File: src/rtl/param_timer.sv
// param_timer: prescaled down-counter that can run once or reload itself.
// A prescaler divides clk by PRESCALE_DIV into ticks. Each tick decrements
// the count, and expired pulses for one cycle when the count reaches its end.
module param_timer #(
  parameter int          CNT_W        = 8,
  parameter int unsigned PRESCALE_DIV = 50000000
) (
  input  logic             clk,
  input  logic             reset,
  input  logic [CNT_W-1:0] value_input,
  input  logic             startTimer,
  input  logic             stopTimer,
  input  logic             pause,
  input  logic             periodic,
  output logic             expired,
  output logic             busy,
  output logic [CNT_W-1:0] remaining
);

  // A divider of 1 still needs a 1-bit prescaler. It then stays at 0, so every cycle is a tick.
  localparam int PW = (PRESCALE_DIV > 1) ? $clog2(PRESCALE_DIV) : 1;
  localparam logic [PW-1:0] PSC_LAST = PW'(PRESCALE_DIV - 1);

  typedef enum logic {IDLE = 1'b0, RUN = 1'b1} state_t;

  state_t           state, state_n;
  logic [PW-1:0]    psc, psc_n;
  logic [CNT_W-1:0] count, count_n;
  logic [CNT_W-1:0] reload, reload_n;
  logic             per, per_n;
  logic             exp_q, exp_n;
  logic             tick;

  // Tick fires on the cycle the prescaler wraps, and only while running and not paused.
  assign tick = (state == RUN) && !pause && (psc == PSC_LAST);

  // State register and datapath registers. Reset is asynchronous and clears everything.
  always_ff @(posedge clk or posedge reset) begin
    if (reset) begin
      state  <= IDLE;
      psc    <= '0;
      count  <= '0;
      reload <= '0;
      per    <= 1'b0;
      exp_q  <= 1'b0;
    end else begin
      state  <= state_n;
      psc    <= psc_n;
      count  <= count_n;
      reload <= reload_n;
      per    <= per_n;
      exp_q  <= exp_n;
    end
  end

  // Next-state logic. Inputs are prioritised: start first, then stop, then pause.
  always_comb begin
    state_n  = state;
    psc_n    = psc;
    count_n  = count;
    reload_n = reload;
    per_n    = per;
    exp_n    = 1'b0;
    if (startTimer) begin
      // A start also overrides a terminal tick on the same edge, so it suppresses that expiry.
      count_n  = value_input;
      reload_n = value_input;
      psc_n    = '0;
      if (value_input == '0) begin
        // A zero load expires immediately and never enters RUN.
        per_n   = 1'b0;
        exp_n   = 1'b1;
        state_n = IDLE;
      end else begin
        per_n   = periodic;
        state_n = RUN;
      end
    end else if (state == RUN) begin
      if (stopTimer) begin
        // Abort: keep the count visible, drop any partial prescale.
        state_n = IDLE;
        psc_n   = '0;
      end else if (!pause) begin
        psc_n = tick ? '0 : psc + 1'b1;
        if (tick) begin
          if (count > CNT_W'(1)) begin
            count_n = count - 1'b1;
          end else begin
            // Terminal tick. A count of 0 is treated like 1, so the count cannot underflow.
            exp_n = 1'b1;
            if (per) begin
              count_n = reload;
            end else begin
              count_n = '0;
              state_n = IDLE;
            end
          end
        end
      end
    end
  end

  assign expired   = exp_q;
  assign busy      = (state == RUN);
  assign remaining = count;

endmodule

File: config.mk
export PLATFORM = ihp-sg13g2
export DESIGN_NAME = param_timer
export DESIGN_NICKNAME = d
export VERILOG_FILES = /design/src/rtl/param_timer.sv
export SDC_FILE = /design/constraint.sdc
export NUM_CORES = 1
export LEC_CHECK = 0
export BUFFER_PORTS_ARGS = -buffer_cell sg13g2_buf_2
export CORE_ASPECT_RATIO = 0.7
export CORE_MARGIN = 22
export CORE_UTILIZATION = 54
export DETAILED_ROUTE_END_ITERATION = 8
export PLACE_DENSITY = 0.75
export SLEW_MARGIN = 20
export SYNTH_ARGS = -nofsm -noshare
export SYNTH_HDL_FRONTEND = slang
export SYNTH_SLANG_ARGS = --single-unit
File: constraint.sdc
create_clock -name clk -period 1.6 [get_ports clk]
set_input_delay 0.16 -clock clk [delete_from_list [all_inputs] [get_ports clk]]
set_output_delay 0.16 -clock clk [all_outputs]
set_load 0.01 [all_outputs]
File: ihp-sg13g2_excerpts/config.mk
# Excerpt of ihp-sg13g2/config.mk
# The design's config.mk overrides what is set with ?=.
export DONT_USE_CELLS += \
sg13g2_lgcp_1 \
sg13g2_sighold \
sg13g2_slgcp_1 \
sg13g2_dfrbp_2
export CORE_MARGIN ?= 17.5
export PLACE_DENSITY ?= 0.65
export MIN_ROUTING_LAYER    ?= Metal2
export MAX_ROUTING_LAYER    ?= Metal5
File: ihp-sg13g2_excerpts/tech.lef
# Excerpt of ihp-sg13g2/lef/sg13g2_tech.lef
LAYER Metal2
  TYPE ROUTING ;
  DIRECTION VERTICAL ;
  PITCH 0.48 ;
  WIDTH 0.20 ;
END Metal2
LAYER Metal3
  TYPE ROUTING ;
  DIRECTION HORIZONTAL ;
  PITCH 0.42 ;
  WIDTH 0.20 ;
END Metal3
LAYER Metal4
  TYPE ROUTING ;
  DIRECTION VERTICAL ;
  PITCH 0.48 ;
  WIDTH 0.20 ;
END Metal4
LAYER Metal5
  TYPE ROUTING ;
  DIRECTION HORIZONTAL ;
  PITCH 0.42 ;
  WIDTH 0.20 ;
END Metal5
# Excerpt of ihp-sg13g2/lef/sg13g2_stdcell.lef
SITE CoreSite
  CLASS CORE ;
  SIZE 0.48 BY 3.78 ;
END CoreSite
File: ihp-sg13g2_excerpts/setRC.tcl
# Excerpt of ihp-sg13g2/setRC.tcl
# Resistance in kohm and capacitance in pF, per um of wire. Final timing uses extracted values instead.
set_layer_rc -layer Metal2 -resistance 2.53519E-03 -capacitance 1.69121E-04
set_layer_rc -layer Metal3 -resistance 1.54329E-03 -capacitance 1.82832E-04
set_layer_rc -layer Metal4 -resistance 6.31424E-04 -capacitance 1.66454E-04
set_layer_rc -layer Metal5 -resistance 6.84051E-04 -capacitance 8.57431E-05
set_wire_rc -signal -resistance 2.07259E-03 -capacitance 1.73072E-04
set_wire_rc -clock -resistance 2.48603E-03 -capacitance 1.44812E-04
File: ihp-sg13g2_excerpts/cells.lib
/* Parts of the Liberty data used for synthesis and timing (excerpt, values as in the source).
   Cells: for some kinds of gate, the type with the most instances after synthesis. Some cells of
   the worst setup path after layout are included. Delay tables are given for some arcs of that
   path, cut to the rows and columns near its slews and loads. Where several tables fit an arc's
   edges, the slowest sets its delay; tables that set no delay on this path are left out. Further
   tables are examples, with their first few index points only. Other cells, attributes and tables
   are omitted. */
/* ihp-sg13g2/lib/sg13g2_stdcell_typ_1p20V_25C.lib */
library (sg13g2_stdcell_typ_1p20V_25C) {
  delay_model : table_lookup;
  capacitive_load_unit (1,pf);
  leakage_power_unit : "1pW";
  time_unit : "1ns";
  voltage_unit : "1V";
  input_threshold_pct_fall : 50;
  input_threshold_pct_rise : 50;
  nom_temperature : 25;
  nom_voltage : 1.2;
  output_threshold_pct_fall : 50;
  output_threshold_pct_rise : 50;
  slew_lower_threshold_pct_fall : 20;
  slew_lower_threshold_pct_rise : 20;
  slew_upper_threshold_pct_fall : 80;
  slew_upper_threshold_pct_rise : 80;
  operating_conditions (sg13g2_stdcell_typ_1p20V_25C) {
    process : 1;
    temperature : 25;
    voltage : 1.2;
  }
  lu_table_template (TIMING_DELAY_7x7ds1) {
    variable_1 : input_net_transition;
    variable_2 : total_output_net_capacitance;
  }
  power_lut_template (passive_POWER_7x1ds1) {
    variable_1 : input_transition_time;
  }
  cell (sg13g2_a21oi_1) {
    area : 9.072;
    cell_leakage_power : 114.477;
    pin (Y) {
      direction : "output";
      function : "!((A1*A2)+B1)";
      max_capacitance : 0.3;
    }
    pin (A1) {
      direction : "input";
      capacitance : 0.00301392;
    }
    pin (A2) {
      direction : "input";
      capacitance : 0.00304949;
    }
    pin (B1) {
      direction : "input";
      capacitance : 0.00287829;
    }
  }
  cell (sg13g2_a22oi_1) {
    area : 10.8486;
    pin (Y) {
      direction : "output";
      function : "!((A1*A2)+(B1*B2))";
      max_capacitance : 0.3;
      timing () {
        related_pin : "B1";
        timing_sense : negative_unate;
        timing_type : combinational;
        when : "(A1 * !A2)";
        cell_fall (TIMING_DELAY_7x7ds1) {
          index_1 ("0.0186, 0.0966, 0.174, 0.3294");
          index_2 ("0.001, 0.0234");
          values ( \
            "0.0392895, 0.132523", \
            "0.0650739, 0.169775", \
            "0.0807496, 0.201356", \
            "0.101953, 0.253105" \
          );
        }
      }
    }
    pin (A1) {
      direction : "input";
      capacitance : 0.00310361;
    }
    pin (A2) {
      direction : "input";
      capacitance : 0.00309569;
    }
    pin (B1) {
      direction : "input";
      capacitance : 0.00303787;
    }
    pin (B2) {
      direction : "input";
      capacitance : 0.00301539;
    }
  }
  cell (sg13g2_buf_1) {
    area : 7.2576;
    pin (X) {
      direction : "output";
      function : "A";
      max_capacitance : 0.3;
      timing () {
        related_pin : "A";
        timing_sense : positive_unate;
        timing_type : combinational;
        cell_fall (TIMING_DELAY_7x7ds1) {
          index_1 ("0.0186, 0.0966, 0.174, 0.3294");
          index_2 ("0.001, 0.0234, 0.039");
          values ( \
            "0.0526983, 0.107891, 0.142774", \
            "0.0854813, 0.142136, 0.177085", \
            "0.105421, 0.163464, 0.198522", \
            "0.132725, 0.194589, 0.229552" \
          );
        }
      }
    }
    pin (A) {
      direction : "input";
      capacitance : 0.00226339;
    }
  }
  cell (sg13g2_dfrbpq_1) {
    area : 48.9888;
    cell_leakage_power : 510.516;
    pin (Q) {
      direction : "output";
      function : "IQ";
      max_capacitance : 0.3;
      timing () {
        related_pin : "CLK";
        timing_sense : non_unate;
        timing_type : rising_edge;
        cell_rise (TIMING_DELAY_7x7ds1) {
          index_1 ("0.0186, 0.0966, 0.174");
          index_2 ("0.0234, 0.039");
          values ( \
            "0.221556, 0.264872", \
            "0.259702, 0.303134", \
            "0.28525, 0.328671" \
          );
        }
      }
    }
    pin (CLK) {
      direction : "input";
      capacitance : 0.00276968;
      internal_power () {
        rise_power (passive_POWER_7x1ds1) {
          index_1 ("0.0186, 0.0966, 0.174");
          values ( \
            "0.0110468, 0.0106605, 0.0106869" \
          );
        }
      }
    }
    pin (D) {
      direction : "input";
      capacitance : 0.00141962;
    }
    pin (RESET_B) {
      direction : "input";
      capacitance : 0.00508666;
    }
    ff (IQ,IQN) {
      clear : "RESET_B'";
      clocked_on : "CLK";
      next_state : "D";
    }
  }
  cell (sg13g2_nand3_1) {
    area : 9.072;
    cell_leakage_power : 87.1848;
    pin (Y) {
      direction : "output";
      function : "!(A*B*C)";
      max_capacitance : 0.3;
    }
    pin (A) {
      direction : "input";
      capacitance : 0.00287977;
    }
    pin (B) {
      direction : "input";
      capacitance : 0.00300949;
    }
    pin (C) {
      direction : "input";
      capacitance : 0.00297917;
    }
  }
  cell (sg13g2_nand4_1) {
    area : 10.8864;
    pin (Y) {
      direction : "output";
      function : "!(A*B*C*D)";
      max_capacitance : 0.3;
      timing () {
        related_pin : "B";
        timing_sense : negative_unate;
        timing_type : combinational;
        cell_fall (TIMING_DELAY_7x7ds1) {
          index_1 ("0.0186, 0.0966, 0.174, 0.3294");
          index_2 ("0.001, 0.0234");
          values ( \
            "0.0712232, 0.249198", \
            "0.0971045, 0.281225", \
            "0.115536, 0.311595", \
            "0.142168, 0.366828" \
          );
        }
      }
    }
    pin (A) {
      direction : "input";
      capacitance : 0.00287103;
    }
    pin (B) {
      direction : "input";
      capacitance : 0.00301034;
    }
    pin (C) {
      direction : "input";
      capacitance : 0.00302907;
    }
    pin (D) {
      direction : "input";
      capacitance : 0.00299934;
    }
  }
  cell (sg13g2_nor2_1) {
    area : 7.2576;
    cell_leakage_power : 82.9235;
    pin (Y) {
      direction : "output";
      function : "!(A+B)";
      max_capacitance : 0.3;
    }
    pin (A) {
      direction : "input";
      capacitance : 0.00304068;
    }
    pin (B) {
      direction : "input";
      capacitance : 0.00291906;
    }
  }
  cell (sg13g2_nor4_2) {
    area : 21.7728;
    pin (Y) {
      direction : "output";
      function : "!(A+B+C+D)";
      max_capacitance : 0.6;
      timing () {
        related_pin : "B";
        timing_sense : negative_unate;
        timing_type : combinational;
        cell_rise (TIMING_DELAY_7x7ds1) {
          index_1 ("0.174, 0.3294, 0.6408");
          index_2 ("0.001, 0.0468, 0.078");
          values ( \
            "0.148284, 0.429142, 0.614416", \
            "0.171035, 0.469407, 0.655678", \
            "0.198486, 0.541047, 0.735455" \
          );
        }
      }
    }
    pin (A) {
      direction : "input";
      capacitance : 0.00575888;
    }
    pin (B) {
      direction : "input";
      capacitance : 0.00571716;
    }
    pin (C) {
      direction : "input";
      capacitance : 0.00567206;
    }
    pin (D) {
      direction : "input";
      capacitance : 0.00553397;
    }
  }
  cell (sg13g2_o21ai_1) {
    area : 9.072;
    cell_leakage_power : 126.64;
    pin (Y) {
      direction : "output";
      function : "!((A1+A2)*B1)";
      max_capacitance : 0.3;
      timing () {
        related_pin : "A1";
        timing_sense : negative_unate;
        timing_type : combinational;
        cell_rise (TIMING_DELAY_7x7ds1) {
          index_1 ("0.0966, 0.174, 0.3294");
          index_2 ("0.001, 0.0234");
          values ( \
            "0.0953483, 0.256032", \
            "0.113884, 0.283765", \
            "0.14018, 0.334521" \
          );
        }
      }
    }
    pin (A1) {
      direction : "input";
      capacitance : 0.00337155;
    }
    pin (A2) {
      direction : "input";
      capacitance : 0.0033406;
    }
    pin (B1) {
      direction : "input";
      capacitance : 0.00320963;
    }
  }
}
Word-level counts from Yosys, hierarchy flattened
Cells that the tools add are included.

Bits in registers: 45. Bits of input ports: 14. Output and inout port bits: 10.

$add $sub $neg: 2. Magnitude comparators: 1. Eq/ne operators: 4. Muxes and demuxes: 28. Reduce and logical (&&, ||, !) cells: 8.

Operators with widths (count): $mux 26 (5); $mux 8 (7); $add 26x1->26 const B (1); $eq 26x26->1 const B (1); $mux 1 (16); $gt 8x1->1 const B (1); $logic_not 8->1 (1); $sub 8x1->8 const B (1); $ne 2x2->1 const B (2); $reduce_and 4->1 (1); $reduce_bool 2->1 (2); $ne 3x3->1 const B (1); $logic_and 1x1->1 (2); $reduce_and 2->1 (1); $logic_not 1->1 (1).

Longest topological paths before layout
Word-level depth: 8. Depth in mapped cells: 6. Depth with buffers taken out: 5.

Worst setup path before layout
OpenSTA, ideal clock, no wires.

Kind: register -> register. From: register psc[0]. To: register psc[18]. Data arrival time: 1.316 ns. Data required time: 1.481 ns. Setup slack: 0.165 ns. Cell stages (with the launch flop): 6. Path buffers: 0. Period minus slack after synthesis: 1.435 ns. Cells stage by stage: dfrbpq_1 nand4_1 nor4_2 nand4_1 a21o_1 a21o_1.

Longest elaborated chain between the ends: 7. Elaborated cells on any way between the ends: 8. Classes of those cells: 1 x add/sub; 1 x eq/ne; 5 x mux; 1 x reduce/logical.

Ends and longest elaborated chain: start: declaration (line 27) `logic [PW-1:0] psc, psc_n;`; start signal: assignment (line 48) `psc <= psc_n;`; branches (longest 2 deep; another with $add 26x1->26); $mux 26 (*) (line 84) `psc_n = tick ? '0 : psc + 1'b1;`; $mux 26 (*) (line 83) `end else if (!pause) begin`; $mux 26 (*) (line 79) `if (stopTimer) begin`; $mux 26 (*) (line 78) `end else if (state == RUN) begin`; $mux 26 (*) (line 64) `if (startTimer) begin`.

Every way passes the cells marked *. The select of a mux whose other input is x is not followed. A chain may end at the register's enable or synchronous reset.

Worst setup path in the final report
From: register psc[0]. To: register count[2] (netlist: remaining[2]).

Longest elaborated chain between the ends: 4.

Ends and longest elaborated chain: $eq 26x26->1 (line 35) `assign tick = (state == RUN) && !pause && (psc == PSC_LAST);`; $logic_and 1x1->1 (line 35); $reduce_bool 2->1 (no source line); $reduce_and 4->1 (no source line); end signal: assignment (line 49) `count <= count_n;`; end: declaration (line 28) `logic [CNT_W-1:0] count, count_n;`.

No other way between the ends.

Use of the excerpt's cells after synthesis
Cells by type: dfrbpq_1 (count 45, area of all instances 2204.5 um^2); o21ai_1 (count 34, area of all instances 308.4 um^2); nand3_1 (count 23, area of all instances 208.7 um^2); a21oi_1 (count 17, area of all instances 154.2 um^2); nor2_1 (count 16, area of all instances 116.1 um^2); nand4_1 (count 12, area of all instances 130.6 um^2); buf_1 (count 11, area of all instances 79.8 um^2); a22oi_1 (count 7, area of all instances 75.9 um^2); nor4_2 (count 3, area of all instances 65.3 um^2); other types (18) (count 131, area of all instances 1348.1 um^2); all cells (count 299, area of all instances 4691.8 um^2).

Cell delays on the worst setup path of the routed design
Loads are pin plus wire capacitance. Wire resistance can move a delay away from a plain table lookup.

Kind: register -> register. Clock arrival at the launching flip-flop: 0.2306 ns.

Arc by arc: dfrbpq_1 (timing arc CLK->Q, edges rise->rise, wire delay to the input 0.0000 ns, slew at the input 0.0427 ns, output load 0.0317 pF, cell delay 0.2563 ns); nand4_1 (timing arc B->Y, edges rise->fall, wire delay to the input 0.0002 ns, slew at the input 0.1340 ns, output load 0.0202 pF, cell delay 0.2685 ns); nor4_2 (timing arc B->Y, edges fall->rise, wire delay to the input 0.0003 ns, slew at the input 0.2523 ns, output load 0.0150 pF, cell delay 0.2483 ns); nand4_1 (timing arc C->Y, edges rise->fall, wire delay to the input 0.0001 ns, slew at the input 0.2002 ns, output load 0.0028 pF, cell delay 0.1430 ns); buf_1 (timing arc A->X, edges fall->fall, wire delay to the input 0.0000 ns, slew at the input 0.1154 ns, output load 0.0356 pF, cell delay 0.1743 ns); o21ai_1 (timing arc A1->Y, edges fall->rise, wire delay to the input 0.0002 ns, slew at the input 0.1159 ns, output load 0.0103 pF, cell delay 0.1674 ns); a22oi_1 (timing arc B1->Y, edges rise->fall, wire delay to the input 0.0002 ns, slew at the input 0.1370 ns, output load 0.0036 pF, cell delay 0.0866 ns).

Data arrival time: 1.5762 ns. Data required time: 1.7131 ns. Setup slack: 0.1369 ns.

==> flow_metrics.py <==
metrics = {
    "status": {
        "outcome": "complete, no violations",
    },
    "synthesis": {
        "synth.largest_area_cell": "dfrbpq_1",
        "synthCells": 299,
        "synth_seq_cells": 45,
        "synth_top_area_share_pct": 47.0,
        "synth_comb_area_leader": "simple AND/OR/NAND/NOR gates",
        "synth-compound-area-share_pct": 13.9,
        "synth.area.mux_share_pct": 3.48,
        "synth_area_um2": 4690,
        "synth.area.top_cells": "dfrbpq_1 47%, o21ai_1 6.6%, nand3_1 4.4%",
        "synth.avg_cell_area_um2": 15.7,
        "ys_types": 27,
        "synth-xor-area-share_pct": 2.48,
        "yosysWarnings": 1,
        "ys_seq_area_share_pct": 47.0,
        "synth_fp_nets": 313,
        "yosys.area_share.simple_pct": 29.6,
        "yosys_most_used_dff": "dfrbpq_1",
    },
    "final_layout": {
        "nFillCells": 451,
        "num-nets-final": 364,
        "antennaDiodeCount": 0,
        "final_common_cell": "dfrbpq_1",
        "drive_above_1_share_pct": 10.5,
        "layout_common_cells": "45 x dfrbpq_1, 34 x o21ai_1, 27 x buf_1",
        "final_cells": 351,
        "seqCellArea_um2": 2200,
        "area_growth_pct": 10.4,
        "multi_input_area_um2": 2320,
    },
    "setup_path": {
        "r2r_cells": 6,
        "cpLargestDelayFamily": "simple AND/OR/NAND/NOR gates",
        "path_buf_inv": 1,
        "path_cells": "nand4_1 -> nor4_2 -> nand4_1 -> buf_1 -> o21ai_1 -> a22oi_1",
        "reg2reg_slack_ps": 140,
        "critPathCapture": "remaining[2]",
        "critical_path_class": "reg2reg",
        "cp_common_cell": "nand4_1",
        "path_depth": 6,
        "crit_path_end_kind": "flop",
        "crit_arrival_ps": 1580,
        "start_kind": "flop",
        "required_ps": 1710,
        "cp_max_fo": 8,
        "crit_start": "psc[0]",
        "cp_slowest_stage_delay_ps": 270,
        "crit_slowest_cell": "nand4_1",
        "reg2reg_from": "psc[0]",
        "reg2reg_to": "remaining[2]",
    },
    "clock_network": {
        "post-cts-setup-buffers": 0,
        "cts_made_buffers": 9,
        "clock_sinks": 45,
        "holdBufCountCts": 0,
        "post_cts_resize_count": 0,
        "ctsLongestPathBuffers": 2,
        "path_clk_slew_ps": 50,
        "cts_root_buf": "buf_4",
        "cts_max_level": 3,
        "clkLatencyLatePin_ps": 240,
        "tritoncts": "done",
    },
    "route": {
        "vias_per_cell": 6.66,
        "vias": 2336,
        "initialDrtViolationCount": 103,
        "final_antenna_net_count": 0,
        "dr.pass1.iters": 4,
        "wl_mm": 8.90,
        "routedWlPerCell_um": 25.3,
        "drc": 0,
    },
    "timing": {
        "relSlewSlack_pct": 83.9,
        "drv_fanout": 0,
        "finalCriticalPeriod_ps": 1460,
        "timing.fmax_mhz": 683,
        "setup_viol": 0,
        "rsz0062_at_grt": "no",
        "tightest_slew_ps": 402,
        "fin_crit_sh_pct": 91.4,
        "worst_clock_skew_ps": 6.41,
        "setup_tns_ps": 0,
        "drv_slew": 0,
        "final_hold_viol_count": 0,
    },
    "global_route": {
        "metal4_usage_pct": 0,
        "grt_pass1_vias": 2384,
        "grt_pass1_wl_mm": 14.6,
        "antenna_found_initial": 0,
        "grt-ovfl-total": 0,
        "grt_usage_pct": 6.89,
        "grt_max_degree": 9,
        "use_metal3_pct": 12.6,
        "grt-busiest-layer": "Metal2",
        "grt_use_metal2_pct": 15.3,
    },
    "place": {
        "numPortBuffers": 23,
        "globalplace.congestion": 0.485,
        "dp.cells": 339,
        "hpwl_mm": 6.79,
    },
    "die": {
        "rows": 20,
        "coreArea_um2": 8380,
        "io_pins": 24,
        "fp.dieW_um": 155,
        "start_util_pct": 56.0,
        "fp.dieH_um": 122,
        "taps": 0,
        "die-area_um2": 19000,
    },
    "run": {
        "max-cap-violations": 0,
    },
    "pwr": {
        "finalPower_mw": 2.23,
        "ir_worst_vdd_uv": 4320,
        "cellLeakagePower_nw": 220,
        "powerDensity_nw_per_um2": 430,
    },
    "min_path": {
        "hp-class": "in2reg",
        "hold_depth": 3,
    },
}
==> worst register-to-register path, stage delays in order (launching register included) <==
cell and delay, ps:
dfrbpq_1 260, nand4_1 270, nor4_2 250, nand4_1 140
buf_1 170, o21ai_1 170, a22oi_1 90
==> flip-flops by register name (all words and copies together) (netlist names) <==
signal,cells
psc,26
busy,1
remaining,8
reload,8
expired,1
per,1
==> final cells by class <==
type / instances / share of cell area [%]
clock buffer: 9 / 2.52
clock inverter: 3 / 0.315
inverter: 14 / 1.47
multi-input combinational: 228 / 44.8
sequential: 45 / 42.6
timing repair buffer: 52 / 8.27
==> worst min-delay path by stage <==
stage,start,to,slack [ps]
after global placement,reload[3],reload[3],280
after detailed placement,reload[3],reload[3],280
after global routing,value_input[2],remaining[2],90
after floorplan,periodic,per,260
final,periodic,per,100
after CTS,periodic,per,80
==> routing by layer <==
| metal | vias up | wire length, um | part of all wire, % |
|---|---|---|---|
| Metal3 | 61 | 4430 | 50 |
| Metal2 | 1058 | 4040 | 45 |
| Metal5 | - | 45 | 0.51 |
| Metal1 | 1212 | - | - |
| Metal4 | 5 | 379 | 4.3 |
==> power by group <==
group          switching [mW]  internal (mW)
Clock                   0.246          0.212
Combinational           0.106         0.0767
Sequential             0.0262           1.56
==> Yosys cell counts, types with 4 or more instances <==
library cell	count
dfrbpq_1	45
o21ai_1	34
nand3_1	23
nand2_1	22
a21oi_1	17
nor2_1	16
inv_1	14
nand4_1	12
buf_1	11
nor3_1	11
a21o_1	9
mux2_1	9
nand2b_1	9
nor4_1	9
and2_1	8
a22oi_1	7
nor2b_1	7
or2_1	6
or3_1	6
and4_1	4
nand3b_1	4
xnor2_1	4
xor2_1	4
==> cells by family (layout without fill, tap and decap cells) <==
kind of cell,Yosys count,in the layout
buffers and inverters,26,78
AND/OR/NAND/NOR,144,144
AO/OA/AOI/OAI,67,67
multiplexers,9,9
XOR/XNOR,8,8
flip-flops,45,45
==> stage by stage <==
| step | util (%) | worst slack (ps) | instance area [um2] | hold WS [ps] |
|---|---|---|---|---|
| floorplan | - | 165 | 4690 | 263 |
| global placement | 60.0 | 196 | 5030 | 285 |
| detailed placement | 60.0 | 155 | 5030 | 285 |
| CTS | 61.8 | 153 | 5180 | 81.7 |
| global route | 61.8 | 14.6 | 5180 | 94.7 |
| finish | 61.8 | 137 | 5180 | 97.0 |
Power figures use the tool's default switching activity.
